$ cat src/rtl/mem_ctrl.sv
// Byte-serial RAM controller for MEM load/store and IF fetch requests.
// Optional IO-space store throttling via MEM_CTRL_IO_WAIT_EN (adds io_buffer_full).
module mem_ctrl #(
    parameter int RAM_ADDR_WIDTH = 32
) (
    input  logic                      clk,
    input  logic                      rst,
    input  logic                      load,
    input  logic                      save,
    input  logic [31:0]               sl_reg_address,
    input  logic [31:0]               sl_data,
    input  logic [2:0]                sl_data_length,
    input  logic                      sl_data_signed,
    output logic                      mem_ctrl_done,
    output logic [31:0]               mem_ctrl_data,
    input  logic                      if_req,
    input  logic [31:0]               if_addr,
    output logic                      if_done,
    output logic [31:0]               if_inst,
    output logic [RAM_ADDR_WIDTH-1:0] mem_a,
    output logic [7:0]                mem_dout,
    output logic                      mem_wr,
    input  logic [7:0]                mem_din
`ifdef MEM_CTRL_IO_WAIT_EN
    ,
    input  logic                      io_buffer_full
`endif
);

    localparam int AW = RAM_ADDR_WIDTH;

    typedef enum logic [1:0] {IDLE, READ, WRITE, DONE} state_t;

    state_t          state_q, state_d;
    logic [AW-1:0]   addr_q, addr_d;
    logic [2:0]      len_q, len_d;
    logic            sgn_q, sgn_d;
    logic [31:0]     wdat_q, wdat_d;
    logic            own_q, own_d;
    logic [2:0]      cnt_q, cnt_d;
    logic [31:0]     buf_q, buf_d;
    logic [AW-1:0]   mem_a_q, mem_a_d;
    logic [7:0]      dout_q, dout_d;
    logic            wr_q, wr_d;
    logic            done_q, done_d;
    logic            ifdone_q, ifdone_d;
    logic [31:0]     data_q, data_d;
    logic [31:0]     inst_q, inst_d;
    logic            hold_idle, hold_wr;
    logic [1:0]      rd_idx;
    logic [31:0]     word;
    logic [7:0]      wbyte;
    logic [2:0]      req_len;

`ifdef MEM_CTRL_IO_WAIT_EN
    logic io_q, io_d;
    assign hold_idle = io_buffer_full & (sl_reg_address[17:16] == 2'b11);
    assign hold_wr   = io_buffer_full & io_q;
`else
    assign hold_idle = 1'b0;
    assign hold_wr   = 1'b0;
`endif

    assign req_len = (sl_data_length == 3'd1) ? 3'd1 :
                     (sl_data_length == 3'd2) ? 3'd2 : 3'd4;

    // cnt_q counts READ cycles from 1; byte k arrives when cnt_q == k+2
    assign rd_idx = cnt_q[1:0] - 2'd2;
    assign wbyte  = wdat_q[{cnt_q[1:0], 3'b000} +: 8];

    always_comb begin
        word = buf_q;
        word[{rd_idx, 3'b000} +: 8] = mem_din;
    end

    always_comb begin
        state_d  = state_q;
        addr_d   = addr_q;
        len_d    = len_q;
        sgn_d    = sgn_q;
        wdat_d   = wdat_q;
        own_d    = own_q;
        cnt_d    = cnt_q;
        buf_d    = buf_q;
        mem_a_d  = mem_a_q;
        dout_d   = dout_q;
        wr_d     = 1'b0;
        done_d   = 1'b0;
        ifdone_d = 1'b0;
        data_d   = data_q;
        inst_d   = inst_q;
`ifdef MEM_CTRL_IO_WAIT_EN
        io_d     = io_q;
`endif
        unique case (state_q)
            IDLE: begin
                if (load | save) begin
                    addr_d = sl_reg_address[AW-1:0];
                    len_d  = req_len;
                    sgn_d  = sl_data_signed;
                    wdat_d = sl_data;
                    own_d  = 1'b0;
                    buf_d  = '0;
`ifdef MEM_CTRL_IO_WAIT_EN
                    io_d   = (sl_reg_address[17:16] == 2'b11);
`endif
                    if (load) begin
                        state_d = READ;
                        mem_a_d = sl_reg_address[AW-1:0];
                        cnt_d   = 3'd1;
                    end else begin
                        state_d = WRITE;
                        if (hold_idle) begin
                            cnt_d = 3'd0;
                        end else begin
                            wr_d    = 1'b1;
                            mem_a_d = sl_reg_address[AW-1:0];
                            dout_d  = sl_data[7:0];
                            cnt_d   = 3'd1;
                        end
                    end
                end else if (if_req) begin
                    addr_d  = if_addr[AW-1:0];
                    len_d   = 3'd4;
                    sgn_d   = 1'b0;
                    own_d   = 1'b1;
                    buf_d   = '0;
                    state_d = READ;
                    mem_a_d = if_addr[AW-1:0];
                    cnt_d   = 3'd1;
                end
            end
            READ: begin
                if (cnt_q < len_q) mem_a_d = addr_q + AW'(cnt_q);
                if (cnt_q >= 3'd2) buf_d = word;
                cnt_d = cnt_q + 3'd1;
                if (cnt_q == len_q + 3'd1) begin
                    state_d = DONE;
                    if (own_q) begin
                        ifdone_d = 1'b1;
                        inst_d   = word;
                    end else begin
                        done_d = 1'b1;
                        case (len_q)
                            3'd1:    data_d = {{24{sgn_q & word[7]}}, word[7:0]};
                            3'd2:    data_d = {{16{sgn_q & word[15]}}, word[15:0]};
                            default: data_d = word;
                        endcase
                    end
                end
            end
            WRITE: begin
                if (cnt_q == len_q) begin
                    state_d = DONE;
                    done_d  = 1'b1;
                end else if (!hold_wr) begin
                    wr_d    = 1'b1;
                    mem_a_d = addr_q + AW'(cnt_q);
                    dout_d  = wbyte;
                    cnt_d   = cnt_q + 3'd1;
                end
            end
            DONE: begin
                state_d = IDLE;
            end
        endcase
    end

    always_ff @(posedge clk) begin
        if (rst) begin
            state_q  <= IDLE;
            addr_q   <= '0;
            len_q    <= 3'd0;
            sgn_q    <= 1'b0;
            wdat_q   <= '0;
            own_q    <= 1'b0;
            cnt_q    <= 3'd0;
            buf_q    <= '0;
            mem_a_q  <= '0;
            dout_q   <= '0;
            wr_q     <= 1'b0;
            done_q   <= 1'b0;
            ifdone_q <= 1'b0;
            data_q   <= '0;
            inst_q   <= '0;
`ifdef MEM_CTRL_IO_WAIT_EN
            io_q     <= 1'b0;
`endif
        end else begin
            state_q  <= state_d;
            addr_q   <= addr_d;
            len_q    <= len_d;
            sgn_q    <= sgn_d;
            wdat_q   <= wdat_d;
            own_q    <= own_d;
            cnt_q    <= cnt_d;
            buf_q    <= buf_d;
            mem_a_q  <= mem_a_d;
            dout_q   <= dout_d;
            wr_q     <= wr_d;
            done_q   <= done_d;
            ifdone_q <= ifdone_d;
            data_q   <= data_d;
            inst_q   <= inst_d;
`ifdef MEM_CTRL_IO_WAIT_EN
            io_q     <= io_d;
`endif
        end
    end

    assign mem_a         = mem_a_q;
    assign mem_dout      = dout_q;
    assign mem_wr        = wr_q;
    assign mem_ctrl_done = done_q;
    assign mem_ctrl_data = data_q;
    assign if_done       = ifdone_q;
    assign if_inst       = inst_q;

endmodule

$ cat config.mk
export PLATFORM = ihp-sg13g2
export DESIGN_NAME = mem_ctrl
export DESIGN_NICKNAME = d
export VERILOG_FILES = /design/src/rtl/mem_ctrl.sv
export SDC_FILE = /design/constraint.sdc
export NUM_CORES = 1
export LEC_CHECK = 0
export ABC_AREA = 1
export BUFFER_PORTS_ARGS = -buffer_cell sg13g2_buf_4
export CORE_UTILIZATION = 55
export DETAILED_ROUTE_END_ITERATION = 10
export HOLD_SLACK_MARGIN = 0.1
export PLACE_DENSITY_LB_ADDON = 0.25
export SLEW_MARGIN = 20
export SYNTH_ARGS = -nofsm -noshare
export SYNTH_HDL_FRONTEND = slang
export SYNTH_SLANG_ARGS = --single-unit
$ cat constraint.sdc
create_clock -name clk -period 3.85 [get_ports clk]
set_input_delay 0.5775 -clock clk [delete_from_list [all_inputs] [get_ports clk]]
set_output_delay 0.5775 -clock clk [all_outputs]
set_load 0.01 [all_outputs]
# Word level (Yosys, flattened, before mapping)
# Cells that the tools add are included.
# classes
n_bitwise,6
n_eq_ne,17
addsub,5
magnitude_cmp,2
n_mux,42
reduce_logical,15
shifts,3
# op_table
operator,n
$mux W32,7
$pmux W32 S2,2
$pmux W32 S3,1
$add A32 B3 Y32,1
$bwmux W32,1
$shift A8 B7 Y32 const A,1
$shiftx A32 B6 Y8,1
$shiftx A8 B7 Y32,1
$mux W8,3
$mux W3,7
$pmux W8 S2,1
$reduce_and A3 Y1,5
$ne A2 B2 Y1 const B,7
$mux W1,11
$mux W2,5
$pmux W3 S3,1
$pmux W2 S4,1
$reduce_and A4 Y1,2
$neg A5 Y7,1
$add A3 B1 Y3 const B,2
$eq A3 B1 Y1 const B,2
$eq A3 B2 Y1 const B,2
$eq A3 B3 Y1,2
$reduce_bool A2 Y1,3
14 further kinds,20
# totals
regBits,213
inputBits,113
output_inout_bits,107
elab_cells,105

# Longest topological paths before layout
# Gate-level depths: netlist of run 1.
# logic_depth
depth_word,6
mapped_depth,17
mapped_depth_nobuf,15

# Worst setup path after synthesis of run 1
# OpenSTA, ideal clock, no wires.
# synth_timing
path_kind,register to register
from,reg cnt_q[0]
to,"reg mem_a_q[27], in the netlist mem_a[27]"
path_stages_with_launch,16
t_arrival_ns,1.688
path_slack_ns,2.036
t_required_ns,3.724
setup_ns,0.126
path_buffers,2
period_less_slack_ns,1.814
cell_sequence,dfrbpq_1 buf_8 nand2_2 o21ai_1 nand2_2 nand2_2 nand4_1 nor3_2 nand3_1 buf_4 nor3_2 nand3_1 nor3_2 xor2_1 o21ai_1 a21oi_1
# synth_between
elab_chain_cells,3
word_cells_on_any_way,9
classes_between,add/sub: 1; order compare: 1; eq/ne: 3; mux: 3; reduce/logical: 1
# synth_rtl
item,line,text
"start, declared",40,"logic [2:0] cnt_q, cnt_d;"
"start signal, assigned",196,cnt_q <= cnt_d;
"$add A32 B3 Y32, or another cell as far along","134, 158",
"$mux W32, or another cell as far along",153,if (cnt_q == len_q) begin
$pmux W32 S3 / $reduce_and A4 Y1 (equally long branches),--,
"end signal, assigned",198,mem_a_q <= mem_a_d;
"end, declared",42,"logic [AW-1:0] mem_a_q, mem_a_d;"
# Parallel ways exist; a longest one is shown, timed or not. The select of a mux whose other input is x is not followed.
# A chain may end at the register's enable or synchronous reset.

# Worst setup path in the final report of run 1
# layout_timing
from,reg cnt_q[0]
to,"reg mem_a_q[29], in the netlist mem_a[29]"
# The elaborated chain is that of the path after synthesis.

==> metrics list, run 1 <==
- The worst setup path is captured at a register.
- Post-CTS Setup Repair Bufs: 0
- Together, buffers and inverters on the worst path number 0.
- Areal power density over the cells: 320 nW/µm²
- RD Place Congestion: 0.549
- Slowest stage delay, CP: 0.25 ns
* Drt via density: 5.67
- Of the total synthesized cell area, the portion taken by AND, OR, NAND and NOR gates is 0.109.
- Dominant combinational cell family by area after synthesis: compound AO/OA/AOI/OAI gates
* Share of post-route cells with drive strength above 1: 0.145
* Tightest slew margin relative to the limit: 0.868
- For the worst setup path, the data arrival time is 2.52 ns.
- Design internal power: 5.95 mW
* Post-Synthesis Cell Area: 19800 µm²
* Hold buffer count at CTS: 0
- Crit path cell chain: nand2_2, o21ai_1, nand2_2, nand2_2, nand4_1, nor3_2, nand3_1, nor3_2, nand3_1, nor3_2, nand2_2, nand2_1, nand3_1, nand2_1, a21oi_1
- Clock tree root buffer cell: sg13g2_buf_8
- For this design the total switching power over the nets is 2.40 mW.
- For hold timing, the worst endpoint is if_inst[19]$_SDFFE_PP0P_.
* Pre-CTS setup slack: 1.51 ns
* Total Routed Length: 44400 µm
- The run finished with clean final reports.
- Final number of max-transition violations: 0
- For this run the aggregate overflow at the end of global routing stands at 0.
- Area growth, synth to finish: 31.9%
- The analysis attributes to cell leakage a power of 730 nW.
* Final cell count without fillers: 1817
- The clock net in this run drives a total of 213 sinks.
* Cell Rows: 49
- Vertical die dimension: 225 µm
- Number of violations of the max-capacitance limit: 0
* Required time worst endpoint: 4.03 ns
- IR analysis of the VDD net gives a maximum drop of 0.00724 V.
- Compound-cell area share of the yosys netlist: 0.259
- After the first detailed-routing iteration, the DRC count stood at 611.
* Syn. warnings: 1
- The worst hold path was traced through 2 stages.
- The startpoint identified for the worst register-to-register timing path is cnt_q[0]$_SDFFE_PP0P_.
* Nets: 1930
- Top cell by count, worst path: sg13g2_nand2_2
- The share of total power dissipated in the clock network is 0.214.
- TritonCTS created 32 clock buffers.
* Maximum clock skew at final layout: 0.00592 ns
- Hold wc startpoint: if_inst[19]$_SDFFE_PP0P_
- R2R cell count: 15
- The H-tree generated during clock tree synthesis spans 2 levels.
- The first global-routing pass estimated 69600 µm of wire.
- Slew of the pin with the lowest slew margin: 0.331 ns
- Cell count after synthesis: 1320
* Portion of netlist area occupied by mux cells: 0.0119
- In this run the tool buffered the top-level ports with 219 buffer cells.
- Placed Cells incl. Taps: 1783
- Tightest Hold Check Type: reg2reg
* Core region area: 35000 µm²
- Once the clock tree was built, the resizer swapped 0 gates to a different size.
- Setup violations, final: 0
- STA classifies the critical path startpoint as a register.
* Sequential cell fraction of total power: 0.495
- Total Negative Setup Slacks: 0 ns
* Pins over their fanout limit: 0
- Clock latency on the worst-skew pair: 0.30 ns
* Post-synthesis share of cell area spent on xor and xnor gates: 0.00807
- Critical path class: reg2reg
- DR vias: 10300
* Time the final worst path needs with I/O delays and setup: 2.33 ns
- Number of nets still failing antenna checks after routing: 0
- The largest individual stage delay along the critical path comes from the cell sg13g2_dfrbpq_1.
- DIE WIDTH: 225 µm
- Share of total power in combinational logic: 0.291
- Capture point of the worst reg-to-reg path: mem_a[29]$_SDFFE_PP0P_
- In the finished design, the share of the clock period the worst path needs comes to 0.606.
- Sequential element share of the synthesized area: 0.527
- Total of flip-flops plus latches after synthesis: 213
- DP Wirelength: 35600 µm
- Among all flip-flop cells after synthesis, the most frequent one is sg13g2_dfrbpq_1.
- Number of inserted filler cells in the final layout: 1620
- In the global route stage, overall resource usage came out at 0.115.
- Clock transition at the register clock pins on the worst setup and hold paths after CTS: 0.03 ns
* Maximum operating frequency: 0.428 GHz
- Number of hold violations in the final report: 0
* CTS max path bufs: 3
* Number of tapcells: 0
* Switching power share of the total: 0.288
- TritonCTS clock tree: built
* Count of unresolved DRC violations after routing: 0
* Routed wire length per instance: 24.4 µm
* Post-synthesis area per instance: 15.0 µm²
- The initial antenna violation count came to 0.
* Detailed-router iteration count before antenna repair: 5
- Along the worst path, the maximum fanout reaches 7.
- Flop-to-flop setup slack: 1.52 ns
- Via count of the first global-routing pass: 10493
- The die covers 50500 µm².
* Crit-path leading delay family: simple AND/OR/NAND/NOR gates
* Setup slack of the critical path after layout: 1.52 ns
- The repair_antennas step left the layout with diodes totalling 0.
- Number of placed I/O pins: 220
* Post-layout total power: 8.35 mW
- Setup repair after global routing left no endpoint under its margin.
- Entering global routing, the biggest net connects 9 pins.
- The netlist uses 29 different library cells.
- Starting utilization of the core area: 0.565
[state kept, by name, indices dropped and copies added, names as in the netlist, 2 cells and up]
name	count
addr_q	32
buf_q	32
cnt_q	3
if_inst	32
len_q	3
mem_a	32
mem_ctrl_data	32
mem_dout	8
state_q	2
wdat_q	32
[layer usage]
layer,up-vias,wire (µm),global-route usage
Metal1,5385,-,-
Metal4,0,1330,0.000260
Metal5,-,0,0
Metal2,4662,24100,0.296
Metal3,253,19000,0.177
[placed cells by master, fill, tap and decap left out, types with 2 or more instances in the layout]
cell type        netlist  final
sg13g2_a21oi_1       326    326
sg13g2_buf_4           2    219
sg13g2_dfrbpq_1      213    213
sg13g2_tiehi           1    213
sg13g2_o21ai_1       193    193
sg13g2_inv_1         160    160
sg13g2_buf_1          97    133
sg13g2_nor2_1        104    104
sg13g2_nand2_1        70     70
sg13g2_buf_16          0     28
sg13g2_nand3_1        22     22
sg13g2_nor2b_1        21     21
sg13g2_nor3_1         19     19
sg13g2_a22oi_1        18     18
sg13g2_a21o_1         17     17
sg13g2_mux2_1         13     13
sg13g2_xnor2_1        10     10
sg13g2_nand2b_1        7      7
sg13g2_buf_8           2      6
sg13g2_nand4_1         5      5
sg13g2_nor3_2          5      5
sg13g2_nand2_2         4      4
sg13g2_nor4_1          3      3
sg13g2_and2_1          2      2
[area by class of cell]
cell class,count,area (µm²),area share
clock buffers,34,1410,0.0541
flip-flops and latches,213,10400,0.400
repair buffers,353,4150,0.159
tie cells,213,1550,0.0592
multi-input cells,844,7690,0.294
inverters,160,871,0.0334
[cell families after synthesis]
logic type                after synthesis
AOI/OAI and AO/OA                     555
muxes                                  13
buffers and inverters                 262
other                                   1
DFF                                   213
xor gates and xnor gates               11
and+or+nand+nor                       265
[how the worst max path moves through the flow]
stage | to | start | cells after the start
floorplan | mem_a[27]$_SDFFE_PP0P_ | cnt_q[0]$_SDFFE_PP0P_ | 15
global placement | mem_a[29]$_SDFFE_PP0P_ | load | 14
detailed placement | mem_a[29]$_SDFFE_PP0P_ | cnt_q[0]$_SDFFE_PP0P_ | 15
CTS | mem_a[29]$_SDFFE_PP0P_ | cnt_q[0]$_SDFFE_PP0P_ | 15
global route | mem_a[31]$_SDFFE_PP0P_ | cnt_q[0]$_SDFFE_PP0P_ | 14
finish | mem_a[29]$_SDFFE_PP0P_ | cnt_q[0]$_SDFFE_PP0P_ | 15
[metrics by stage]
step | util | hold WS (ns) | area, µm²
floorplan | - | 0.276 | 21300
global placement | 0.705 | 0.278 | 24700
detailed placement | 0.705 | 0.283 | 24700
CTS | 0.745 | 0.291 | 26100
global route | 0.745 | 0.304 | 26100
finish | 0.745 | 0.288 | 26100
[power groups by stage]
stage,clock [mW],sequential (mW),combinational [mW]
after detailed placement,0,4.15,2.38
after floorplan,0,4.12,1.48
after CTS,1.80,4.13,2.40
after global routing,1.88,4.18,2.70
final,1.79,4.13,2.43
after global placement,0,4.13,2.30
[synthesized netlist by cell type (all sizes together), types with 2 or more instances]
cell type,instances,share of area
buf,102,0.040
nor2,105,0.039
and2,2,0.00092
xnor2,10,0.0073
a22oi,18,0.0099
mux2,13,0.012
nand4,5,0.0028
a21o,17,0.011
nand2,74,0.028
dfrbpq,213,0.53
nor3,24,0.013
a21oi,326,0.15
nor2b,21,0.0096
nand3,22,0.010
inv,160,0.044
o21ai,193,0.088
nor4,3,0.0017
nand2b,7,0.0032
[worst register-to-register path, stage delays in order (launching register included)]
cell and delay (ns):
sg13g2_dfrbpq_1 0.25, sg13g2_nand2_2 0.10, sg13g2_o21ai_1 0.22, sg13g2_nand2_2 0.08
sg13g2_nand2_2 0.05, sg13g2_nand4_1 0.21, sg13g2_nor3_2 0.13, sg13g2_nand3_1 0.23
sg13g2_nor3_2 0.17, sg13g2_nand3_1 0.22, sg13g2_nor3_2 0.22, sg13g2_nand2_2 0.09
sg13g2_nand2_1 0.05, sg13g2_nand3_1 0.08, sg13g2_nand2_1 0.06, sg13g2_a21oi_1 0.06
(Power assumes the default switching activity.)
==> run 2: changes to the inputs <==
--- a/config.mk
+++ b/config.mk
@@ -7,7 +7,7 @@
 export LEC_CHECK = 0
 export ABC_AREA = 1
 export BUFFER_PORTS_ARGS = -buffer_cell sg13g2_buf_4
-export CORE_UTILIZATION = 55
+export CORE_UTILIZATION = 51
 export DETAILED_ROUTE_END_ITERATION = 10
 export HOLD_SLACK_MARGIN = 0.1
 export PLACE_DENSITY_LB_ADDON = 0.25
==> constraint.sdc (replaced) <==
create_clock -name clk -period 1.9 [get_ports clk]
set_input_delay 0.285 -clock clk [delete_from_list [all_inputs] [get_ports clk]]
set_output_delay 0.285 -clock clk [all_outputs]
set_load 0.01 [all_outputs]
==> metrics list, run 2 (synthesized netlist as in run 1, its figures left out) <==
* Run status: finished with violations (was completed)
* Violations in the final reports: setup timing
* Pins over their fanout limit: 0 (unchanged)
* Drt via density: 5.59 (was 5.67)
- The initial antenna violation count came to 0 (unchanged).
- The reported leakage power is 871 nW (was 730 nW).
* Number of violations of the max-capacitance limit: 0 (unchanged)
- The relative slew slack came to 0.875 (was 0.868).
- Placed Cells incl. Taps: 1819 (was 1783)
- Total Routed Length: 45800 µm (was 44400 µm)
- The most common library cell in the layout ignoring fill and taps is sg13g2_a21oi_1 (unchanged).
- TritonCTS clock tree: built (unchanged)
- The detailed-route wire length per cell was 24.5 µm (was 24.4 µm).
- The sequential group share of total power came to 0.489 (was 0.495).
- Total length of routed Metal3 wires: 19400 µm (was 19000 µm)
- Largest fanout on the critical path: 5 (was 7)
* Wl on Metal2: 25000 µm (was 24100 µm)
- GRT Resource Usage Total: 0.109 (was 0.115)
- The quantity of I/O buffers inserted on ports is 219 (unchanged).
* Final number of max-transition violations: 0 (unchanged)
- Setup repair after global routing missed its margin: true (was false)
* Setup slack of the critical path after layout: -0.107 ns (was 1.52 ns)
- Final period util: 1.06 (was 0.606)
- Most frequent cells in the layout: sg13g2_a21oi_1, sg13g2_buf_4, sg13g2_tiehi (was sg13g2_a21oi_1, sg13g2_buf_4, sg13g2_dfrbpq_1, sg13g2_tiehi, sg13g2_o21ai_1)
* Area growth, synth to finish: 34.7% (was 31.9%)
* Design internal power: 12.2 mW (was 5.95 mW)
- Number of clock sinks: 213 (unchanged)
- The number of cell rows is 51 (was 49).
- The gate family responsible for the most delay along the worst path is simple AND/OR/NAND/NOR gates (unchanged).
- The clock root buffer is sg13g2_buf_8 (unchanged).
- The cell with the largest stage delay on the worst path is sg13g2_nor3_2 (was sg13g2_dfrbpq_1).
* Nets: 1985 (was 1930)
* Number of placed I/O pins: 220 (unchanged)
* CTS max path bufs: 3 (unchanged)
* Number of tapcells: 0 (unchanged)
- The cell area power density came to 643 nW/µm² (was 320 nW/µm²).
- Type of destination of the critical path: register (unchanged)
* Number of hold violations in the final report: 0 (unchanged)
* DR vias: 10456 (was 10300)
- Crit path buffers/inverters: 1 (was 0)
- The type of origin of the critical path is a register (unchanged).
- The length of the first detailed-routing pass in iterations was 5 (unchanged).
- The post-route cell area is 26700 µm² (was 26100 µm²).
- Clock latency on the worst-skew pair: 0.30 ns (about the same)
- The clock transition at the registers of the reported paths is 0.03 ns (about the same).
- The area of the die is 53800 µm² (was 50500 µm²).
* Cts bufs inserted: 32 (unchanged)
- Crit path cell chain: nand2_2, o21ai_1, buf_2, nand2_2, nand2_2, nand4_1, nor3_2, nand3_1, nor3_2, nand3_1, nor3_2, nand3_1, nand3_1, nand2_1, a21oi_1 (was nand2_2, o21ai_1, nand2_2, nand2_2, nand4_1, nor3_2, nand3_1, nor3_2, nand3_1, nor3_2, nand2_2, nand2_1, nand3_1, nand2_1, a21oi_1).
* Via count of the first global-routing pass: 10565 (was 10493)
- The share of layout cells above drive strength 1 is 0.160 (was 0.145).
* Clock power frac: 0.212 (was 0.214)
- Peak supply drop: 0.0251 V (was 0.00724 V)
- The maximum level of the CTS H-tree was 2 (unchanged).
* DP Wirelength: 36400 µm (was 35600 µm)
- The post-place instance area was 25000 µm² (was 24700 µm²).
- Top cell by count, worst path: sg13g2_nand3_1 (was sg13g2_nand2_2)
* Tightest Hold Check Type: in2reg (was reg2reg)
* RD Place Congestion: 0.552 (was 0.549)
* Number of nets still failing antenna checks after routing: 0 (unchanged)
* Wire length of the first global-routing pass: 70300 µm (was 69600 µm)
- Slew of the pin with the lowest slew margin: 0.313 ns (was 0.331 ns)
- The detailed router's first-iteration violation count was 667 (was 611).
- The portion of total power attributed to combinational logic is 0.299 (was 0.291).
* Critical path class: reg2reg (unchanged)
* Switching power share of the total: 0.289 (was 0.288)
- The number of buffers inserted by hold repair at cts is 0 (unchanged).
- The core area came to 37800 µm² (was 35000 µm²).
- The number of inserted diodes came to 0 (unchanged).
- The die extent in y came to 232 µm (was 225 µm).
- The die outline width is 232 µm (was 225 µm).
* Slowest stage delay, CP: 0.22 ns (was 0.25 ns)
- The worst-case register-to-register setup slack came to -0.11 ns (was 1.52 ns).
* Setup violations, final: 10 (was 0)
- The worst setup slack after placement came to -0.127 ns (was 1.51 ns).
- Routed Metal4 length: 1450 µm (was 1330 µm)
* Count of unresolved DRC violations after routing: 0 (unchanged)
- The effective utilization at floorplan came to 0.523 (was 0.565).
* Time the final worst path needs with I/O delays and setup: 2.01 ns (was 2.33 ns)
- Maximum operating frequency: 0.498 GHz (was 0.428 GHz)
- Maximum clock skew at final layout: 0.0127 ns (was 0.00592 ns)
* Uppermost layer routed: Metal4 (unchanged)
- Pin count of the biggest net entering global routing: 9 (unchanged)
- Net switching power: 4.95 mW (was 2.40 mW)
- Required time worst endpoint: 2.08 ns (was 4.03 ns)
- Total Negative Setup Slacks: -0.553 ns (was 0 ns)
- The total global routing overflow came to 0 (unchanged).
- CP arrival: 2.19 ns (was 2.52 ns)
* Final cell count without fillers: 1872 (was 1817)
[run 2: per-layer routing]
metal,track usage,up-vias
Metal4,0.00323,0
Metal1,-,5500
Metal2,0.278,4671
Metal5,0,-
Metal3,0.168,285
[run 2: layout make-up]
class                   instances  area [µm²]
multi-input cells             844        7730
tie cells                     213        1550
inverters                     160         875
fillers                      1855       11200
clock buffers                  34        1410
flip-flops and latches        213       10400
repair buffers                408        4650
[run 2: repair_timing]
action                                  CTS  global route
setup buffers                             4            15
hold endpoints to repair                  0             0
gates resized for setup                   0            20
endpoints found under the setup margin    8            40
pin swaps                                 2            15
[run 2: path summary, 6_finish.rpt]
kind,to,depth (start not counted),start
hold reg to reg,mem_ctrl_data[3]$_SDFFE_PP0P_,2,mem_ctrl_data[3]$_SDFFE_PP0P_
setup / recovery,mem_a[31]$_SDFFE_PP0P_,15,addr_q[0]$_SDFFE_PP0P_
hold / removal,mem_a[31]$_SDFFE_PP0P_,2,rst
setup reg to reg,mem_a[31]$_SDFFE_PP0P_,15,addr_q[0]$_SDFFE_PP0P_
[run 2: power groups by stage]
stage,logic (mW),registers [mW],clock network (mW)
6_report,5.12,8.38,3.64
5_1_grt,5.72,8.46,3.83
4_1_cts,5.06,8.37,3.67
3_5_place_dp,5.01,8.41,0
3_3_place_gp,4.87,8.38,0
2_1_floorplan,3.00,8.35,0
[run 2: stage by stage]
step,util,power (mW),hold WS [ns]
after detailed placement,0.661,13.4,0.280
after CTS,0.700,17.1,0.119
final,0.704,17.1,0.136
after global placement,0.661,13.2,0.278
after global routing,0.704,18.0,0.115
after floorplan,-,11.3,0.276
==> run 3: changes to the inputs <==
--- a/config.mk
+++ b/config.mk
@@ -6,9 +6,9 @@
 export NUM_CORES = 1
 export LEC_CHECK = 0
 export ABC_AREA = 1
-export BUFFER_PORTS_ARGS = -buffer_cell sg13g2_buf_4
-export CORE_UTILIZATION = 51
+export CORE_UTILIZATION = 55
 export DETAILED_ROUTE_END_ITERATION = 10
+export DONT_BUFFER_PORTS = 1
 export HOLD_SLACK_MARGIN = 0.1
 export PLACE_DENSITY_LB_ADDON = 0.25
 export SLEW_MARGIN = 20
==> metrics list, run 3 (synthesized netlist as in run 1, its figures left out) <==
* CTS max path bufs: 3 (unchanged)
- The TritonCTS clock tree was built (unchanged).
* Final instance area: 24000 µm² (was 26700 µm²)
* Clock power frac: 0.220 (was 0.212)
- The total routing usage reported by global routing came to 0.110 (was 0.109).
* DP Wirelength: 33000 µm (was 36400 µm)
- R2R cell count: 16 (was 15)
- The Metal2 wire length is 22700 µm (was 25000 µm).
- The number of hold-slack violations in the final timing report is 0 (unchanged).
- Share of post-route cells with drive strength above 1: 0.0468 (was 0.160)
- The count of pins over their slew limit is 0 (unchanged).
- The wire length on Metal4 is 1580 µm (was 1450 µm).
- Nets: 1781 (was 1985)
- The worst-case register-to-register setup slack is 0.03 ns (was -0.11 ns).
- Final period util: 0.984 (was 1.06)
* Cell Area, Placed: 21700 µm² (was 25000 µm²)
- Vertical die dimension: 225 µm (was 232 µm)
- The startpoint of the lowest-slack hold path is rst (unchanged).
- The effective utilization at floorplan is 0.565 (was 0.523).
* Run status: completed (was finished with violations)
* Clock transition at the register clock pins on the worst setup and hold paths after CTS: 0.03 ns (about the same)
* Count of unresolved DRC violations after routing: 0 (unchanged)
- Number of clock sinks: 213 (unchanged)
* Most common cell after layout, fill and taps aside: sg13g2_a21oi_1 (unchanged)
- The maximum clock frequency was 0.535 GHz (was 0.498 GHz).
* Areal power density over the cells: 689 nW/µm² (was 643 nW/µm²)
- The post-layout utilization of the core was 0.685 (was 0.704).
- DIE WIDTH: 225 µm (was 232 µm)
- Number of nets still failing antenna checks after routing: 0 (unchanged)
- The portion of total power attributed to combinational logic is 0.263 (was 0.299).
- The net switching share of the total power was 0.288 (was 0.289).
* Violation count after the first detailed-route iteration: 556 (was 667)
* Capture point of the worst reg-to-reg path: mem_a[31]$_SDFFE_PP0P_ (unchanged)
- The total number of tap cells is 0 (unchanged).
* Sequential cell fraction of total power: 0.517 (was 0.489)
- Pin count of the biggest net entering global routing: 47 (was 9)
* Critical path class: reg2reg (unchanged)
- The worst path arrival time came to 2.05 ns (was 2.19 ns).
- The via total after detailed routing was 9748 (was 10456).
* Largest fanout on the critical path: 5 (unchanged)
- The quantity of I/O buffers inserted on ports is 0 (was 219).
- The total net switching power is 4.77 mW (was 4.95 mW).
- Die ar.: 50500 µm² (was 53800 µm²)
* Final cell count without fillers: 1668 (was 1872)
- Setup repair after global routing missed its margin: true (unchanged)
- The number of inserted diodes was 0 (unchanged).
- Slew of the pin with the lowest slew margin: 0.388 ns (was 0.313 ns)
- Total length of routed Metal3 wires: 18700 µm (was 19400 µm)
- The number of vias per cell came to 5.84 (was 5.59).
- The internal power is 11.8 mW (was 12.2 mW).
- Hold buffer count at CTS: 44 (was 0)
- The reported leakage power was 823 nW (was 871 nW).
- The class of the tightest hold or removal check is in2reg (unchanged).
- The number of max-fanout violations in the final report is 0 (unchanged).
- The nature of the critical path endpoint is a register (unchanged).
* Endpoint of the worst hold path: mem_a[29]$_SDFFE_PP0P_ (was mem_a[31]$_SDFFE_PP0P_)
* Tightest slew margin relative to the limit: 0.845 (was 0.875)
- Cell Rows: 49 (was 51)
- Number of violations of the max-capacitance limit: 0 (unchanged)
- The initial antenna violation count came to 0 (unchanged).
* Number of placed I/O pins: 220 (unchanged)
- Detailed-router iteration count before antenna repair: 5 (unchanged)
* Via count of the first global-routing pass: 9676 (was 10565)
- H-tree lvl count: 2 (unchanged)
- Placed Cells incl. Taps: 1579 (was 1819)
- The number of clock buffers inserted by TritonCTS was 32 (unchanged).
- The clock root buffer was sg13g2_buf_8 (unchanged).
- FF-to-FF Start: addr_q[0]$_SDFFE_PP0P_ (unchanged)
- Total Routed Length: 42900 µm (was 45800 µm)
- The clock skew after layout came to 0.0122 ns (was 0.0127 ns).
- The total global routing overflow is 0 (unchanged).
* Time the final worst path needs with I/O delays and setup: 1.87 ns (was 2.01 ns)
- The clock latency of the later-clocked register in the worst-skew pair is 0.30 ns (about the same).
- Area growth, synth to finish: 21.3% (was 34.7%)
- The wire length of the first global-routing pass was 66100 µm (was 70300 µm).
- Required time worst endpoint: 2.08 ns (about the same)
- Most frequent cells in the layout: sg13g2_a21oi_1, sg13g2_dfrbpq_1, sg13g2_tiehi (was sg13g2_a21oi_1, sg13g2_buf_4, sg13g2_tiehi)
- The final setup violation count was 0 (was 10).
- The cell count of the worst hold path is 1 (was 2).
- Core region area: 35000 µm² (was 37800 µm²)
* Peak supply drop: 0.0126 V (was 0.0251 V)
- RD Place Congestion: 0.546 (was 0.552)
* Routed wire length per instance: 25.7 µm (was 24.5 µm)
- Crit start category: register (unchanged)
## run 3: worst max-delay path, stage by stage, from the launching register on
cell,delay (ns)
sg13g2_dfrbpq_1,0.19
sg13g2_nand2_2,0.07
sg13g2_o21ai_1,0.16
sg13g2_nand2_2,0.08
sg13g2_nand2_2,0.04
sg13g2_nand4_1,0.14
sg13g2_nor3_2,0.11
sg13g2_nand3_1,0.13
sg13g2_nor3_2,0.14
sg13g2_nand3_1,0.19
sg13g2_nor3_2,0.14
sg13g2_buf_8,0.12
sg13g2_nand2_2,0.05
sg13g2_nand2_2,0.03
sg13g2_nand3_1,0.07
sg13g2_nand2_1,0.05
sg13g2_a21oi_1,0.06
## run 3: what timing repair did
item	CTS	global route
resized for setup	0	15
pin swaps	2	6
endpoints found under the setup margin	3	54
setup buffers	2	9
hold endpoints to repair	62	18
## run 3: power groups by stage
stage	Sequential, mW	Combinational [mW]	Clock [mW]
floorplan	8.35	3.00	0
global route	8.66	4.89	3.82
global placement	8.58	4.00	0
detailed placement	8.61	4.10	0
CTS	8.57	4.27	3.66
finish	8.54	4.35	3.63
## run 3: metal layers
metal,track usage,up-vias,part of all wire
Metal5,0,-,0.000070
Metal2,0.277,4380,0.53
Metal4,0.00234,2,0.037
Metal3,0.170,281,0.43
Metal1,-,5085,-
## run 3: cell type report
cell class | instances | area (µm²)
flip-flops and latches | 213 | 10400
multi-input cells | 844 | 7730
repair buffers | 204 | 2010
inverters | 160 | 875
tie cells | 213 | 1550
clock buffers | 34 | 1410
fillers | 1695 | 11000
## run 3: stage by stage
step | worst slack, ns | total power [mW] | hold WS, ns | setup TNS (ns)
5_1_grt | -0.104 | 17.4 | 0.0293 | -0.434
6_report | 0.0305 | 16.5 | 0.0383 | 0
3_5_place_dp | -0.0761 | 12.7 | 0.298 | -0.145
2_1_floorplan | 0.0863 | 11.3 | 0.276 | 0
3_3_place_gp | 0.0511 | 12.6 | 0.290 | 0
4_1_cts | -0.000914 | 16.5 | 0.0345 | -0.000914
## run 3: worst max-delay path by stage
stage	endpoint	cells past startpoint	from
after floorplan	mem_a[27]$_SDFFE_PP0P_	15	cnt_q[0]$_SDFFE_PP0P_
after global placement	mem_a[28]$_SDFFE_PP0P_	15	addr_q[0]$_SDFFE_PP0P_
after detailed placement	mem_a[28]$_SDFFE_PP0P_	15	addr_q[0]$_SDFFE_PP0P_
after CTS	mem_a[28]$_SDFFE_PP0P_	15	addr_q[0]$_SDFFE_PP0P_
after global routing	mem_a[31]$_SDFFE_PP0P_	16	addr_q[0]$_SDFFE_PP0P_
final	mem_a[31]$_SDFFE_PP0P_	16	addr_q[0]$_SDFFE_PP0P_
